File: src/rtl/raw_frame_sync.sv
// rtl/raw_frame_sync.sv - frame-alignment controller for the combined multi-lane sample stream
// Checks per-lane channel tags, hunts for frame start and forwards only aligned frames with SOF/EOF.
module raw_frame_sync #(
    parameter int LANES       = 5,
    parameter int CH_PER_LANE = 32,
    parameter int DATA_W      = 16,
    parameter int TAG_W       = 12
) (
    input  logic                    bus_clk,
    input  logic                    reset,
    input  logic                    enable,
    input  logic                    s_valid,
    output logic                    s_ready,
    input  logic [LANES*DATA_W-1:0] s_data,
    input  logic [LANES*TAG_W-1:0]  s_ch,
    output logic                    m_valid,
    input  logic                    m_ready,
    output logic [LANES*DATA_W-1:0] m_data,
    output logic                    m_sof,
    output logic                    m_eof,
    output logic                    locked,
    output logic [31:0]             frame_cnt,
    output logic [15:0]             err_cnt,
    output logic [15:0]             drop_cnt
);
    localparam int IDX_W = $clog2(CH_PER_LANE);
    localparam logic [IDX_W-1:0] IDX_LAST = IDX_W'(CH_PER_LANE - 1);

    typedef enum logic [1:0] {S_IDLE, S_HUNT, S_LOCKED, S_DRAIN} state_t;

    state_t                    r_state;
    logic [IDX_W-1:0]          r_idx;
    logic                      r_m_valid;
    logic                      r_m_sof;
    logic                      r_m_eof;
    logic [LANES*DATA_W-1:0]   r_m_data;
    logic [31:0]               r_frame_cnt;
    logic [15:0]               r_err_cnt;
    logic [15:0]               r_drop_cnt;

    logic                      w_out_free;
    logic                      w_accept;
    logic                      w_match_idx;
    logic                      w_match_zero;
    logic [IDX_W-1:0]          w_idx_next;

    function automatic logic tags_ok(input logic [LANES*TAG_W-1:0] ch, input logic [IDX_W-1:0] i);
        logic ok;
        ok = 1'b1;
        for (int k = 0; k < LANES; k++) begin
            if (ch[k*TAG_W +: TAG_W] != ({{(TAG_W-IDX_W){1'b0}}, i} + TAG_W'(k*CH_PER_LANE)))
                ok = 1'b0;
        end
        return ok;
    endfunction

    assign w_out_free   = !r_m_valid || m_ready;
    assign s_ready      = (r_state == S_IDLE || r_state == S_HUNT) ? 1'b1 : w_out_free;
    assign w_accept     = s_valid && s_ready;
    assign w_match_idx  = tags_ok(s_ch, r_idx);
    assign w_match_zero = tags_ok(s_ch, '0);
    assign w_idx_next   = (r_idx == IDX_LAST) ? '0 : r_idx + 1'b1;

    always_ff @(posedge bus_clk) begin
        if (reset) begin
            r_state     <= S_IDLE;
            r_idx       <= '0;
            r_m_valid   <= 1'b0;
            r_m_sof     <= 1'b0;
            r_m_eof     <= 1'b0;
            r_m_data    <= '0;
            r_frame_cnt <= '0;
            r_err_cnt   <= '0;
            r_drop_cnt  <= '0;
        end else begin
            if (m_ready) begin
                r_m_valid <= 1'b0;
                r_m_sof   <= 1'b0;
                r_m_eof   <= 1'b0;
            end
            case (r_state)
                S_IDLE: begin
                    if (enable)
                        r_state <= S_HUNT;
                end
                S_HUNT: begin
                    // A sync beat arriving while the output register is still stalled cannot be
                    // loaded, so it is treated like any other hunted-away beat.
                    if (w_accept && w_match_zero && w_out_free) begin
                        r_m_valid <= 1'b1;
                        r_m_sof   <= 1'b1;
                        r_m_eof   <= 1'b0;
                        r_m_data  <= s_data;
                        r_idx     <= IDX_W'(1);
                        r_state   <= S_LOCKED;
                    end else begin
                        if (w_accept && r_drop_cnt != 16'hFFFF)
                            r_drop_cnt <= r_drop_cnt + 1'b1;
                        if (!enable)
                            r_state <= S_IDLE;
                    end
                end
                default: begin
                    if (w_accept && w_match_idx) begin
                        r_m_valid <= 1'b1;
                        r_m_sof   <= (r_idx == '0);
                        r_m_eof   <= (r_idx == IDX_LAST);
                        r_m_data  <= s_data;
                        r_idx     <= w_idx_next;
                        if (r_idx == IDX_LAST)
                            r_frame_cnt <= r_frame_cnt + 1'b1;
                        // Disabling only stops at a frame boundary; otherwise finish the frame.
                        r_state <= enable ? S_LOCKED : ((w_idx_next == '0) ? S_IDLE : S_DRAIN);
                    end else if (w_accept) begin
                        if (r_err_cnt != 16'hFFFF)
                            r_err_cnt <= r_err_cnt + 1'b1;
                        r_idx   <= '0;
                        r_state <= (r_state == S_LOCKED) ? S_HUNT : S_IDLE;
                    end else begin
                        r_state <= enable ? S_LOCKED : ((r_idx == '0) ? S_IDLE : S_DRAIN);
                    end
                end
            endcase
        end
    end

    assign m_valid   = r_m_valid;
    assign m_sof     = r_m_sof;
    assign m_eof     = r_m_eof;
    assign m_data    = r_m_data;
    assign locked    = (r_state == S_LOCKED) || (r_state == S_DRAIN);
    assign frame_cnt = r_frame_cnt;
    assign err_cnt   = r_err_cnt;
    assign drop_cnt  = r_drop_cnt;

endmodule
File: config.mk
export PLATFORM = asap7
export DESIGN_NAME = raw_frame_sync
export DESIGN_NICKNAME = d
export VERILOG_FILES = /design/src/rtl/raw_frame_sync.sv
export SDC_FILE = /design/constraint.sdc
export NUM_CORES = 1
export LEC_CHECK = 0
export ABC_AREA = 0
export ABC_CLOCK_PERIOD_IN_PS = 430
export BUFFER_PORTS_ARGS = -buffer_cell BUFx2_ASAP7_75t_R
export CORE_UTILIZATION = 52
export CORNER = TC
export CTS_CLUSTER_DIAMETER = 30
export DETAILED_ROUTE_END_ITERATION = 8
export HOLD_SLACK_MARGIN = 3.0
export PLACE_DENSITY_LB_ADDON = 0.3
export SLEW_MARGIN = 20
export SYNTH_ARGS = -nofsm -noshare
export SYNTH_HDL_FRONTEND = slang
export SYNTH_SLANG_ARGS = --single-unit
File: constraint.sdc
# times in ps, capacitances in fF
create_clock -name bus_clk -period 430 [get_ports bus_clk]
set_input_delay 64.5 -clock bus_clk [delete_from_list [all_inputs] [get_ports bus_clk]]
set_output_delay 64.5 -clock bus_clk [all_outputs]
set_load 2 [all_outputs]
==> flow_summary_export.csv, run 1 <==
group,metric,value,unit
placed_design,place_area,137,um^2
floorplan,die_width,16.8,um
setup_path,timing.rr.start,"r_idx[1]",
global_route,grt_first_pass_wirelength,4130,um
logic_synthesis,syn_avg_cell_area,0.123,um^2
sta,fmax,2500,MHz
floorplan,num_rows,54,
floorplan,fp.coreArea,215,um^2
setup_path,crit_path_start,"r_idx[1]",
detailed_routing,drt_iter0_markers,198,
setup_path,crit_top_cell,"OA211x2",
pwr,p_leak,146,nW
logic_synthesis,netlist_area,114,um^2
pwr,p_sw_share,23.9,%
sta,worst_slew_margin_rel,67.8,%
placed_design,numPortBuffers,293,
sta,fin_skew,9.31,ps
min_path,worstHoldStart,"s_data[64]",
cells_and_area,antenna_cells,0,
outcome,status,"completed",
logic_synthesis,seq_area_frac_synth,39.4,%
logic_synthesis,synthCells,926,
pwr,ir_drop,0.00296,V
clock_tree,htreeDepth,4,
placed_design,detailed_place_hpwl,2030,um
sta,post-route-period-util,92.9,%
global_route,grt.overflow.total,0,
logic_synthesis,yosys_warnings,1,
floorplan,initial_core_util,53.0,%
logic_synthesis,yosysTopAreaCellShare,39.4,%
floorplan,fp.dieH,16.8,um
detailed_routing,routedWlPerCell,1.98,um
detailed_routing,ant_nets,0,
pwr,seq_power_share,46.9,%
pwr,total_power,0.905,mW
pwr,p_comb_share,5.2,%
detailed_routing,finalWirelength,2650,um
logic_synthesis,async_flop_share,0,%
setup_path,cp_max_fo,26,
pwr,p_per_area,6260,nW/um^2
global_route,grt_pass1_vias,8726,
logic_synthesis,synth_commonest_cells,"172 x INVx1, 154 x DFFHQNx1, 97 x OA211x2",
setup_path,crit_type,"reg2reg",
setup_path,crit_buf_inv,2,
logic_synthesis,yosysTopAreaCell,"DFFHQNx1",
setup_path,r2r_setup_slack,31,ps
cells_and_area,fin_area,145,um^2
setup_path,cp-start-kind,"flip-flop",
logic_synthesis,synth_cell_type_count,33,
clock_tree,clock-sinks,154,
clock_tree,clockBufferDepth,2,
detailed_routing,routed_via_density,7.09,
cells_and_area,nNetsFinal,1361,
detailed_routing,dr.pass1.iters,3,
setup_path,slowest_delay,82,ps
setup_path,slowest_stage,"DFFHQNx1",
clock_tree,cts_resized,0,
min_path,hold_path.class,"in2reg",
clock_tree,clock_latency,87,ps
logic_synthesis,synthTopCellsByArea,"DFFHQNx1 39%, OA211x2 9.9%, NAND2x1 6.9%, INVx1 6.6%, AND3x1 4.0%",
cells_and_area,n_fill_cell,1152,
sta,rsz0062_at_grt,"no",
detailed_routing,drc,0,
pwr,p_int,0.689,mW
setup_path,path_cells,"BUFx3 -> NAND2x1 -> OA211x2 -> OA211x2 -> AND3x1 -> AO21x1 -> BUFx6f -> OR5x1 -> OA211x2",
floorplan,pin_count,294,
global_route,gr-usage-all-layers,11.0,%
sta,tightest_slew,103,ps
cells_and_area,syn_to_final_growth,27.0,%
logic_synthesis,syn-num-nets,1071,
logic_synthesis,yosys.cell_count.top_type,"INVx1",
flow_run,max_cap_violations,0,
min_path,hold-path-endpoint,"m_data[64]",
global_route,grt_max_degree,54,
setup_path,worstReg2RegEnd,"err_cnt[14]",
setup_path,r2r_cells,9,
sta,hold_viol,0,
detailed_routing,vias,9482,
placed_design,finalWeightedCongestion,0.557,
setup_path,crit_family,"compound AO/OA/AOI/OAI gates",
sta,period_minus_slack,399,ps
clock_tree,root_buffer,"BUFx4",
sta,setup_viol,0,
pwr,power.switching,0.216,mW
sta,final_max_slew_viol_count,0,
clock_tree,cts_tree,"done",
logic_synthesis,synthFlopType,"DFFHQNx1",
pwr,clkPwrFrac,47.9,%
min_path,hold_depth,2,
setup_path,critPathRequiredTime,506,ps
cells_and_area,final_layout_size_suffix_gt1_share,43.7,%
clock_tree,cts_buffers,17,
setup_path,worstPathArrival,475,ps
clock_tree,clkSlewWorstSetupHoldPaths,19,ps
logic_synthesis,ys_ff_latch,154,
floorplan,dieArea,282,um^2
setup_path,crit_path_end_kind,"flip-flop",
placed cells by master (no fill, tap or decap), types with 2 or more instances in the layout:
master	n
OA211x2	97
DFFHQNx1	154
AND5x1	12
BUFx10	18
OR3x1	30
AOI211x1	4
NAND2x1	90
BUFx3	15
INVx5	3
OA21x2	24
AOI21x1	24
BUFx24	3
AO31x2	3
BUFx6f	6
NOR2x1	24
OR2x2	16
BUFx2	300
OAI21x1	19
NAND3x1	3
OA31x2	2
XNOR2x2	13
AND4x1	15
AND2x2	23
INVx1	171
AND3x1	52
AO21x1	25
NOR3x1	4
OR4x1	43
OR5x1	20
CKINVDCx5p33	5
metal layers:
metal	part of all wire (%)	routed length, um	GRT usage (%)	up-vias
M2	37	993	25.7	4924
M6	0	0	0	0
M1	-	-	-	3766
M4	14	375	5.05	137
M5	4.3	113	3.21	2
M7	0	0	0	-
M3	44	1170	20.3	653
power by group through the flow:
stage	clock network [mW]	registers, mW	logic (mW)
CTS	0.438	0.425	0.0462
finish	0.434	0.424	0.0472
global route	0.451	0.424	0.0493
detailed placement	0	0.440	0.0460
floorplan	0	0.440	0.0178
global placement	0	0.440	0.0456
flip-flops by register name (all words and copies together) (netlist names):
signal / cells
drop_cnt: 16
m_sof: 1
m_valid: 1
frame_cnt: 32
m_data: 80
r_idx: 5
m_eof: 1
err_cnt: 16
r_state: 2
cells by family (layout without fill, tap and decap cells):
group / count (synthesis) / in the layout / synth area share [%]
xor+xnor: 14 / 14 / 1.97
simple gates: 332 / 332 / 27.5
flops: 154 / 154 / 39.4
compound gates: 203 / 203 / 20.7
buf+inv: 223 / 526 / 10.4
how the worst max path moves through the flow:
stage / endpoint / slack, ps / cells after the start
global route: err_cnt[14] / 23 / 9
detailed placement: m_data[61] / -5 / 9
global placement: m_data[75] / 2 / 9
floorplan: m_data[70] / 33 / 10
finish: err_cnt[14] / 31 / 9
CTS: err_cnt[14] / 40 / 9
final cells by class:
type	count	area, um^2	area share (%)
Clock inverter	11	2.73	1.88
Multi-Input combinational cell	549	57.2	39.5
Inverter	172	7.55	5.22
Sequential cell	154	44.9	31.0
Tap cell	108	3.15	2.18
Timing Repair Buffer	322	24.6	17.0
Clock buffer	21	4.52	3.12
metrics by stage:
stage | std cells | TNS [ps] | utilization [%] | setup slack [ps] | hold WS (ps)
2_1_floorplan | 926 | 0 | - | 33.3 | 54.4
3_3_place_gp | 1299 | 0 | 63.7 | 2.00 | 57.0
3_5_place_dp | 1299 | -41.5 | 63.7 | -4.51 | 57.1
4_1_cts | 1331 | 0 | 67.1 | 39.8 | 8.38
5_1_grt | 1337 | 0 | 67.3 | 22.6 | 3.07
6_report | 1337 | 0 | 67.3 | 30.7 | 9.09
repair_timing:
| item | in CTS | in global routing |
|---|---|---|
| setup buffers | 0 | 0 |
| hold endpoints to repair | 0 | 6 |
| endpoints found under the setup margin | 0 | 0 |
| hold buffers | 0 | 6 |
No activity file was read; power rests on OpenSTA's default activity.
==> inputs of run 2 (changes only) <==
==> constraint.sdc (replaced) <==
# times in ps, capacitances in fF
create_clock -name bus_clk -period 430 [get_ports bus_clk]
set_input_delay 43 -clock bus_clk [delete_from_list [all_inputs] [get_ports bus_clk]]
set_output_delay 43 -clock bus_clk [all_outputs]
set_load 2 [all_outputs]
==> flow_summary_export.csv, run 2 (synthesized netlist as in run 1, its figures left out) <==
group,metric,value,unit
outcome,status,"completed",
cells_and_area,finish.utilization,70.6,%
cells_and_area,final_common_cell,"BUFx2",
cells_and_area,instances_no_fill,1439,
global_route,grt_pass1_vias,9210,
detailed_routing,wl_m2,1030,um
setup_path,slowest_delay,80,ps
pwr,total_power,0.943,mW
global_route,grt_first_pass_wirelength,4360,um
pwr,p_leak,153,nW
sta,fin_skew,6.89,ps
clock_tree,cts_resized,0,
cells_and_area,fin_area,152,um^2
detailed_routing,drc,0,
floorplan,num_rows,54,
clock_tree,clkSlewWorstSetupHoldPaths,18,ps
placed_design,finalWeightedCongestion,0.557,
placed_design,detailed_place_hpwl,1990,um
clock_tree,root_buffer,"BUFx4",
floorplan,fp.dieH,16.8,um
setup_path,r2r_cells,8,
detailed_routing,wl_m3,1320,um
setup_path,timing.rr.start,"r_idx[1]",
setup_path,crit_path_start,"r_idx[1]",
clock_tree,cts_tree,"done",
placed_design,dpl.cell_count,1299,
cells_and_area,syn_to_final_growth,33.1,%
pwr,power.switching,0.221,mW
placed_design,place_area,137,um^2
pwr,clkPwrFrac,48.3,%
pwr,seq_power_share,45.0,%
detailed_routing,dr.pass1.iters,3,
sta,hold_ws,6.64,ps
setup_path,critPathRequiredTime,500,ps
setup_path,crit_path_end_kind,"flip-flop",
cells_and_area,layout_common_cells,"402 x BUFx2, 171 x INVx1, 154 x DFFHQNx1, 97 x OA211x2, 90 x NAND2x1",
cells_and_area,antenna_cells,0,
sta,period_minus_slack,411,ps
detailed_routing,drt_iter0_markers,198,
pwr,p_int,0.723,mW
sta,setup_viol,0,
sta,rsz0062_at_grt,"no",
floorplan,fp.coreArea,215,um^2
sta,final_max_slew_viol_count,0,
setup_path,cp_max_fo,14,
detailed_routing,routed_via_density,6.91,
pwr,p_per_area,6220,nW/um^2
sta,worst_slew_margin_rel,63.0,%
flow_run,max_cap_violations,0,
sta,tightest_slew,118,ps
setup_path,slowest_stage,"DFFHQNx1",
sta,fmax,2430,MHz
setup_path,path_cells,"INVx1 -> AND5x1 -> OA222x2 -> NAND3x1 -> OA33x2 -> BUFx3 -> NAND2x1 -> OA211x2",
detailed_routing,routedWlPerCell,1.96,um
min_path,hold-path-endpoint,"m_data[33]",
setup_path,crit_family,"compound AO/OA/AOI/OAI gates",
floorplan,dieArea,282,um^2
placed_design,pre_cts_ws,17.4,ps
setup_path,worstReg2RegEnd,"m_data[48]",
detailed_routing,finalWirelength,2830,um
placed_design,numPortBuffers,293,
floorplan,die_width,16.8,um
sta,fin_tns_setup,0,ps
clock_tree,clockBufferDepth,2,
sta,post-route-period-util,95.6,%
sta,hold_viol,0,
detailed_routing,vias,9947,
global_route,gr-usage-all-layers,11.6,%
pwr,p_sw_share,23.4,%
pwr,p_comb_share,6.7,%
min_path,hold_path.class,"in2reg",
setup_path,r2r_setup_slack,19,ps
min_path,hold_depth,3,
pwr,ir_drop,0.00283,V
clock_tree,cts_buffers,17,
cells_and_area,largest_reg_flops,80,
setup_path,crit_type,"reg2reg",
global_route,grt_max_degree,51,
cells_and_area,final_layout_size_suffix_gt1_share,48.0,%
clock_tree,clock_latency,85,ps
setup_path,cp-start-kind,"flip-flop",
setup_path,worstPathArrival,481,ps
global_route,grt.overflow.total,0,
clock_tree,clock-sinks,154,
floorplan,initial_core_util,53.0,%
min_path,worstHoldStart,"s_data[33]",
cells_and_area,nNetsFinal,1463,
clock_tree,htreeDepth,4,
detailed_routing,wl_m4,389,um
sta,worst_slack,18.9,ps
floorplan,pin_count,294,
setup_path,crit_buf_inv,2,
detailed_routing,ant_nets,0,
==> run 2: cell types whose count changed in the layout (fill, tap and decap cells not counted) <==
cell / before / now
BUFx10: 18 / 17
BUFx6f: 6 / 8
BUFx2: 300 / 402
INVx5: 3 / 2
CKINVDCx5p33: 5 / 3
INVx6: 0 / 1
INVx8: 1 / 2
==> run 2: worst max path at each step <==
stage	to	slack (ps)	cells past startpoint
2_1_floorplan	m_data[70]	55	10
3_3_place_gp	m_data[29]	20	9
3_5_place_dp	m_data[22]	17	9
4_1_cts	err_cnt[5]	25	8
5_1_grt	m_data[26]	8	8
6_report	m_data[48]	19	8
==> run 2: worst reg2reg max path, delay by kind of cell, from the launching register on <==
family	cells	stage delay, ps
simple gates	3	93
buf+inv	2	87
compound gates	3	136
flops	1	80
==> run 2: metal layers <==
| metal | track usage (%) | vias to the layer above | part of all wire, % |
|---|---|---|---|
| M6 | 0 | 0 | 0 |
| M4 | 5.26 | 129 | 14 |
| M7 | 0 | - | 0 |
| M2 | 25.8 | 5106 | 36 |
| M1 | - | 3970 | - |
| M5 | 2.75 | 0 | 3.1 |
| M3 | 22.6 | 742 | 47 |
==> run 2: layout make-up <==
class                      instances  area (um^2)
timing repair buffer             424         31.7
fill                            1039         63.2
tap                              108         3.15
inverter                         172         7.55
clock inverter                    10         2.25
multi-input combinational        549         57.2
clock buffer                      22         4.96
sequential                       154         44.9
==> run 2: what timing repair did <==
item	in CTS	in global routing
hold buffers	83	25
setup buffers	0	0
hold endpoints to repair	86	25
==> run 2: power by group through the flow <==
stage               Clock (mW)  Combinational, mW  Sequential [mW]
finish                   0.456             0.0633            0.425
global route             0.472             0.0660            0.424
CTS                      0.460             0.0589            0.425
detailed placement           0             0.0456            0.440
global placement             0             0.0453            0.440
floorplan                    0             0.0178            0.440
==> inputs of run 3 (changes only) <==
==> constraint.sdc (replaced) <==
# times in ps, capacitances in fF
create_clock -name bus_clk -period 430 [get_ports bus_clk]
set_input_delay 86 -clock bus_clk [delete_from_list [all_inputs] [get_ports bus_clk]]
set_output_delay 86 -clock bus_clk [all_outputs]
set_load 2 [all_outputs]
==> flow_summary_export.csv, run 3 (synthesized netlist as in run 1, its figures left out) <==
group,metric,value,unit
detailed_routing,drt_iter0_markers,196,
floorplan,die_width,16.8,um
cells_and_area,final_layout_size_suffix_gt1_share,44.4,%
setup_path,crit_type,"reg2reg",
global_route,grt_first_pass_wirelength,4130,um
detailed_routing,routed_via_density,6.93,
pwr,clkPwrFrac,49.2,%
cells_and_area,register_area,44.9,um^2
sta,fin_tns_setup,0,ps
detailed_routing,finalWirelength,2610,um
setup_path,cp_max_fo,46,
setup_path,crit_path_end_kind,"flip-flop",
placed_design,place_area,139,um^2
cells_and_area,finish.utilization,67.7,%
pwr,p_leak,149,nW
floorplan,num_rows,54,
pwr,seq_power_share,45.6,%
cells_and_area,fin_area,146,um^2
clock_tree,clockBufferDepth,2,
sta,worst_slew_margin_rel,63.3,%
cells_and_area,layout_common_cells,"295 x BUFx2, 171 x INVx1, 154 x DFFHQNx1, 97 x OA211x2, 90 x NAND2x1",
detailed_routing,ant_nets,0,
clock_tree,cts_resized,0,
floorplan,dieArea,282,um^2
flow_run,max_cap_violations,0,
pwr,ir_drop,0.00265,V
sta,post-route-period-util,93.1,%
detailed_routing,drc,0,
placed_design,pre_cts_ws,-22.8,ps
global_route,grt_max_degree,87,
floorplan,fp.coreArea,215,um^2
clock_tree,htreeDepth,4,
placed_design,detailed_place_hpwl,2030,um
detailed_routing,routedWlPerCell,1.93,um
clock_tree,clock_latency,84,ps
clock_tree,root_buffer,"BUFx4",
cells_and_area,multiInputGateArea,57.2,um^2
sta,setup_viol,0,
sta,tightest_slew,117,ps
cells_and_area,final_common_cell,"BUFx2",
clock_tree,holdBufCountCts,0,
setup_path,worstPathArrival,470,ps
global_route,grt.overflow.total,0,
placed_design,finalWeightedCongestion,0.561,
min_path,hold_path.class,"in2reg",
clock_tree,clkSlewWorstSetupHoldPaths,17,ps
sta,rsz0062_at_grt,"no",
sta,worst_slack,29.6,ps
sta,fmax,2500,MHz
clock_tree,cts_tree,"done",
outcome,status,"completed",
global_route,grt_pass1_vias,8761,
pwr,total_power,0.933,mW
clock_tree,cts_buffers,17,
sta,hold_viol,0,
pwr,p_sw_share,22.2,%
detailed_routing,vias,9368,
floorplan,pin_count,294,
cells_and_area,nNetsFinal,1376,
setup_path,cp-start-kind,"flip-flop",
clock_tree,cts_setup_buffers,0,
cells_and_area,largest_reg_flops,80,
sta,period_minus_slack,400,ps
clock_tree,clock-sinks,154,
floorplan,initial_core_util,53.0,%
detailed_routing,dr.pass1.iters,4,
pwr,p_comb_share,5.3,%
cells_and_area,instances_no_fill,1352,
cells_and_area,antenna_cells,0,
global_route,gr-usage-all-layers,11.0,%
setup_path,critPathRequiredTime,500,ps
sta,final_max_slew_viol_count,0,
cells_and_area,n_fill_cell,1217,
pwr,power.switching,0.207,mW
placed_design,numPortBuffers,293,
pwr,p_per_area,6410,nW/um^2
pwr,p_int,0.726,mW
sta,hold_ws,32.6,ps
sta,fin_skew,6.42,ps
floorplan,fp.dieH,16.8,um
placed_design,dpl.cell_count,1320,
cells_and_area,syn_to_final_growth,27.7,%
[run 3: cell types whose count changed in the layout (fill, tap and decap cells not counted)]
cell | previous run | this run
BUFx2 | 402 | 295
BUFx3 | 15 | 35
BUFx24 | 3 | 5
INVx5 | 2 | 4
BUFx10 | 17 | 16
CKINVDCx5p33 | 3 | 2
CKINVDCx6p67 | 1 | 0
CKINVDCx8 | 1 | 0
INVx6 | 1 | 2
INVx8 | 2 | 1
[run 3: path summary, 6_finish.rpt]
| kind | from | end | slack (ps) | cells past startpoint |
|---|---|---|---|---|
| max reg2reg | r_idx[4] | m_data[75] | 30 | 8 |
| min reg2reg | err_cnt[12] | err_cnt[12] | 57 | 1 |
| min | s_data[21] | m_data[21] | 33 | 2 |
| max | r_idx[4] | m_data[75] | 30 | 8 |
[run 3: power groups by stage]
stage          sequential (mW)  combinational (mW)  clock (mW)
3_3_place_gp             0.440              0.0487           0
5_1_grt                  0.424              0.0514       0.475
2_1_floorplan            0.440              0.0178           0
3_5_place_dp             0.440              0.0489           0
4_1_cts                  0.425              0.0491       0.462
6_report                 0.425              0.0490       0.458
[run 3: final cells by class]
type | instances | area share (%)
multi-input combinational | 549 | 39.3
sequential | 154 | 30.9
timing repair buffer | 337 | 17.9
inverter | 172 | 5.19
clock buffer | 23 | 3.62
tap | 108 | 2.16
clock inverter | 9 | 0.982
[run 3: routing by layer]
metal,GRT usage [%],wire length (um),part of all wire (%)
M2,25.0,970,37
M3,20.5,1160,44
M4,5.30,364,14
M5,3.20,112,4.3
M6,0,0,0
M7,0,0,0
[run 3: critical path, stage by stage (launching register included)]
cell	delay, ps
DFFHQNx1	78
XOR2x2	46
AND5x1	41
OA211x2	32
NAND3x1	14
OA33x2	62
BUFx24	43
NAND2x1	21
OA211x2	29
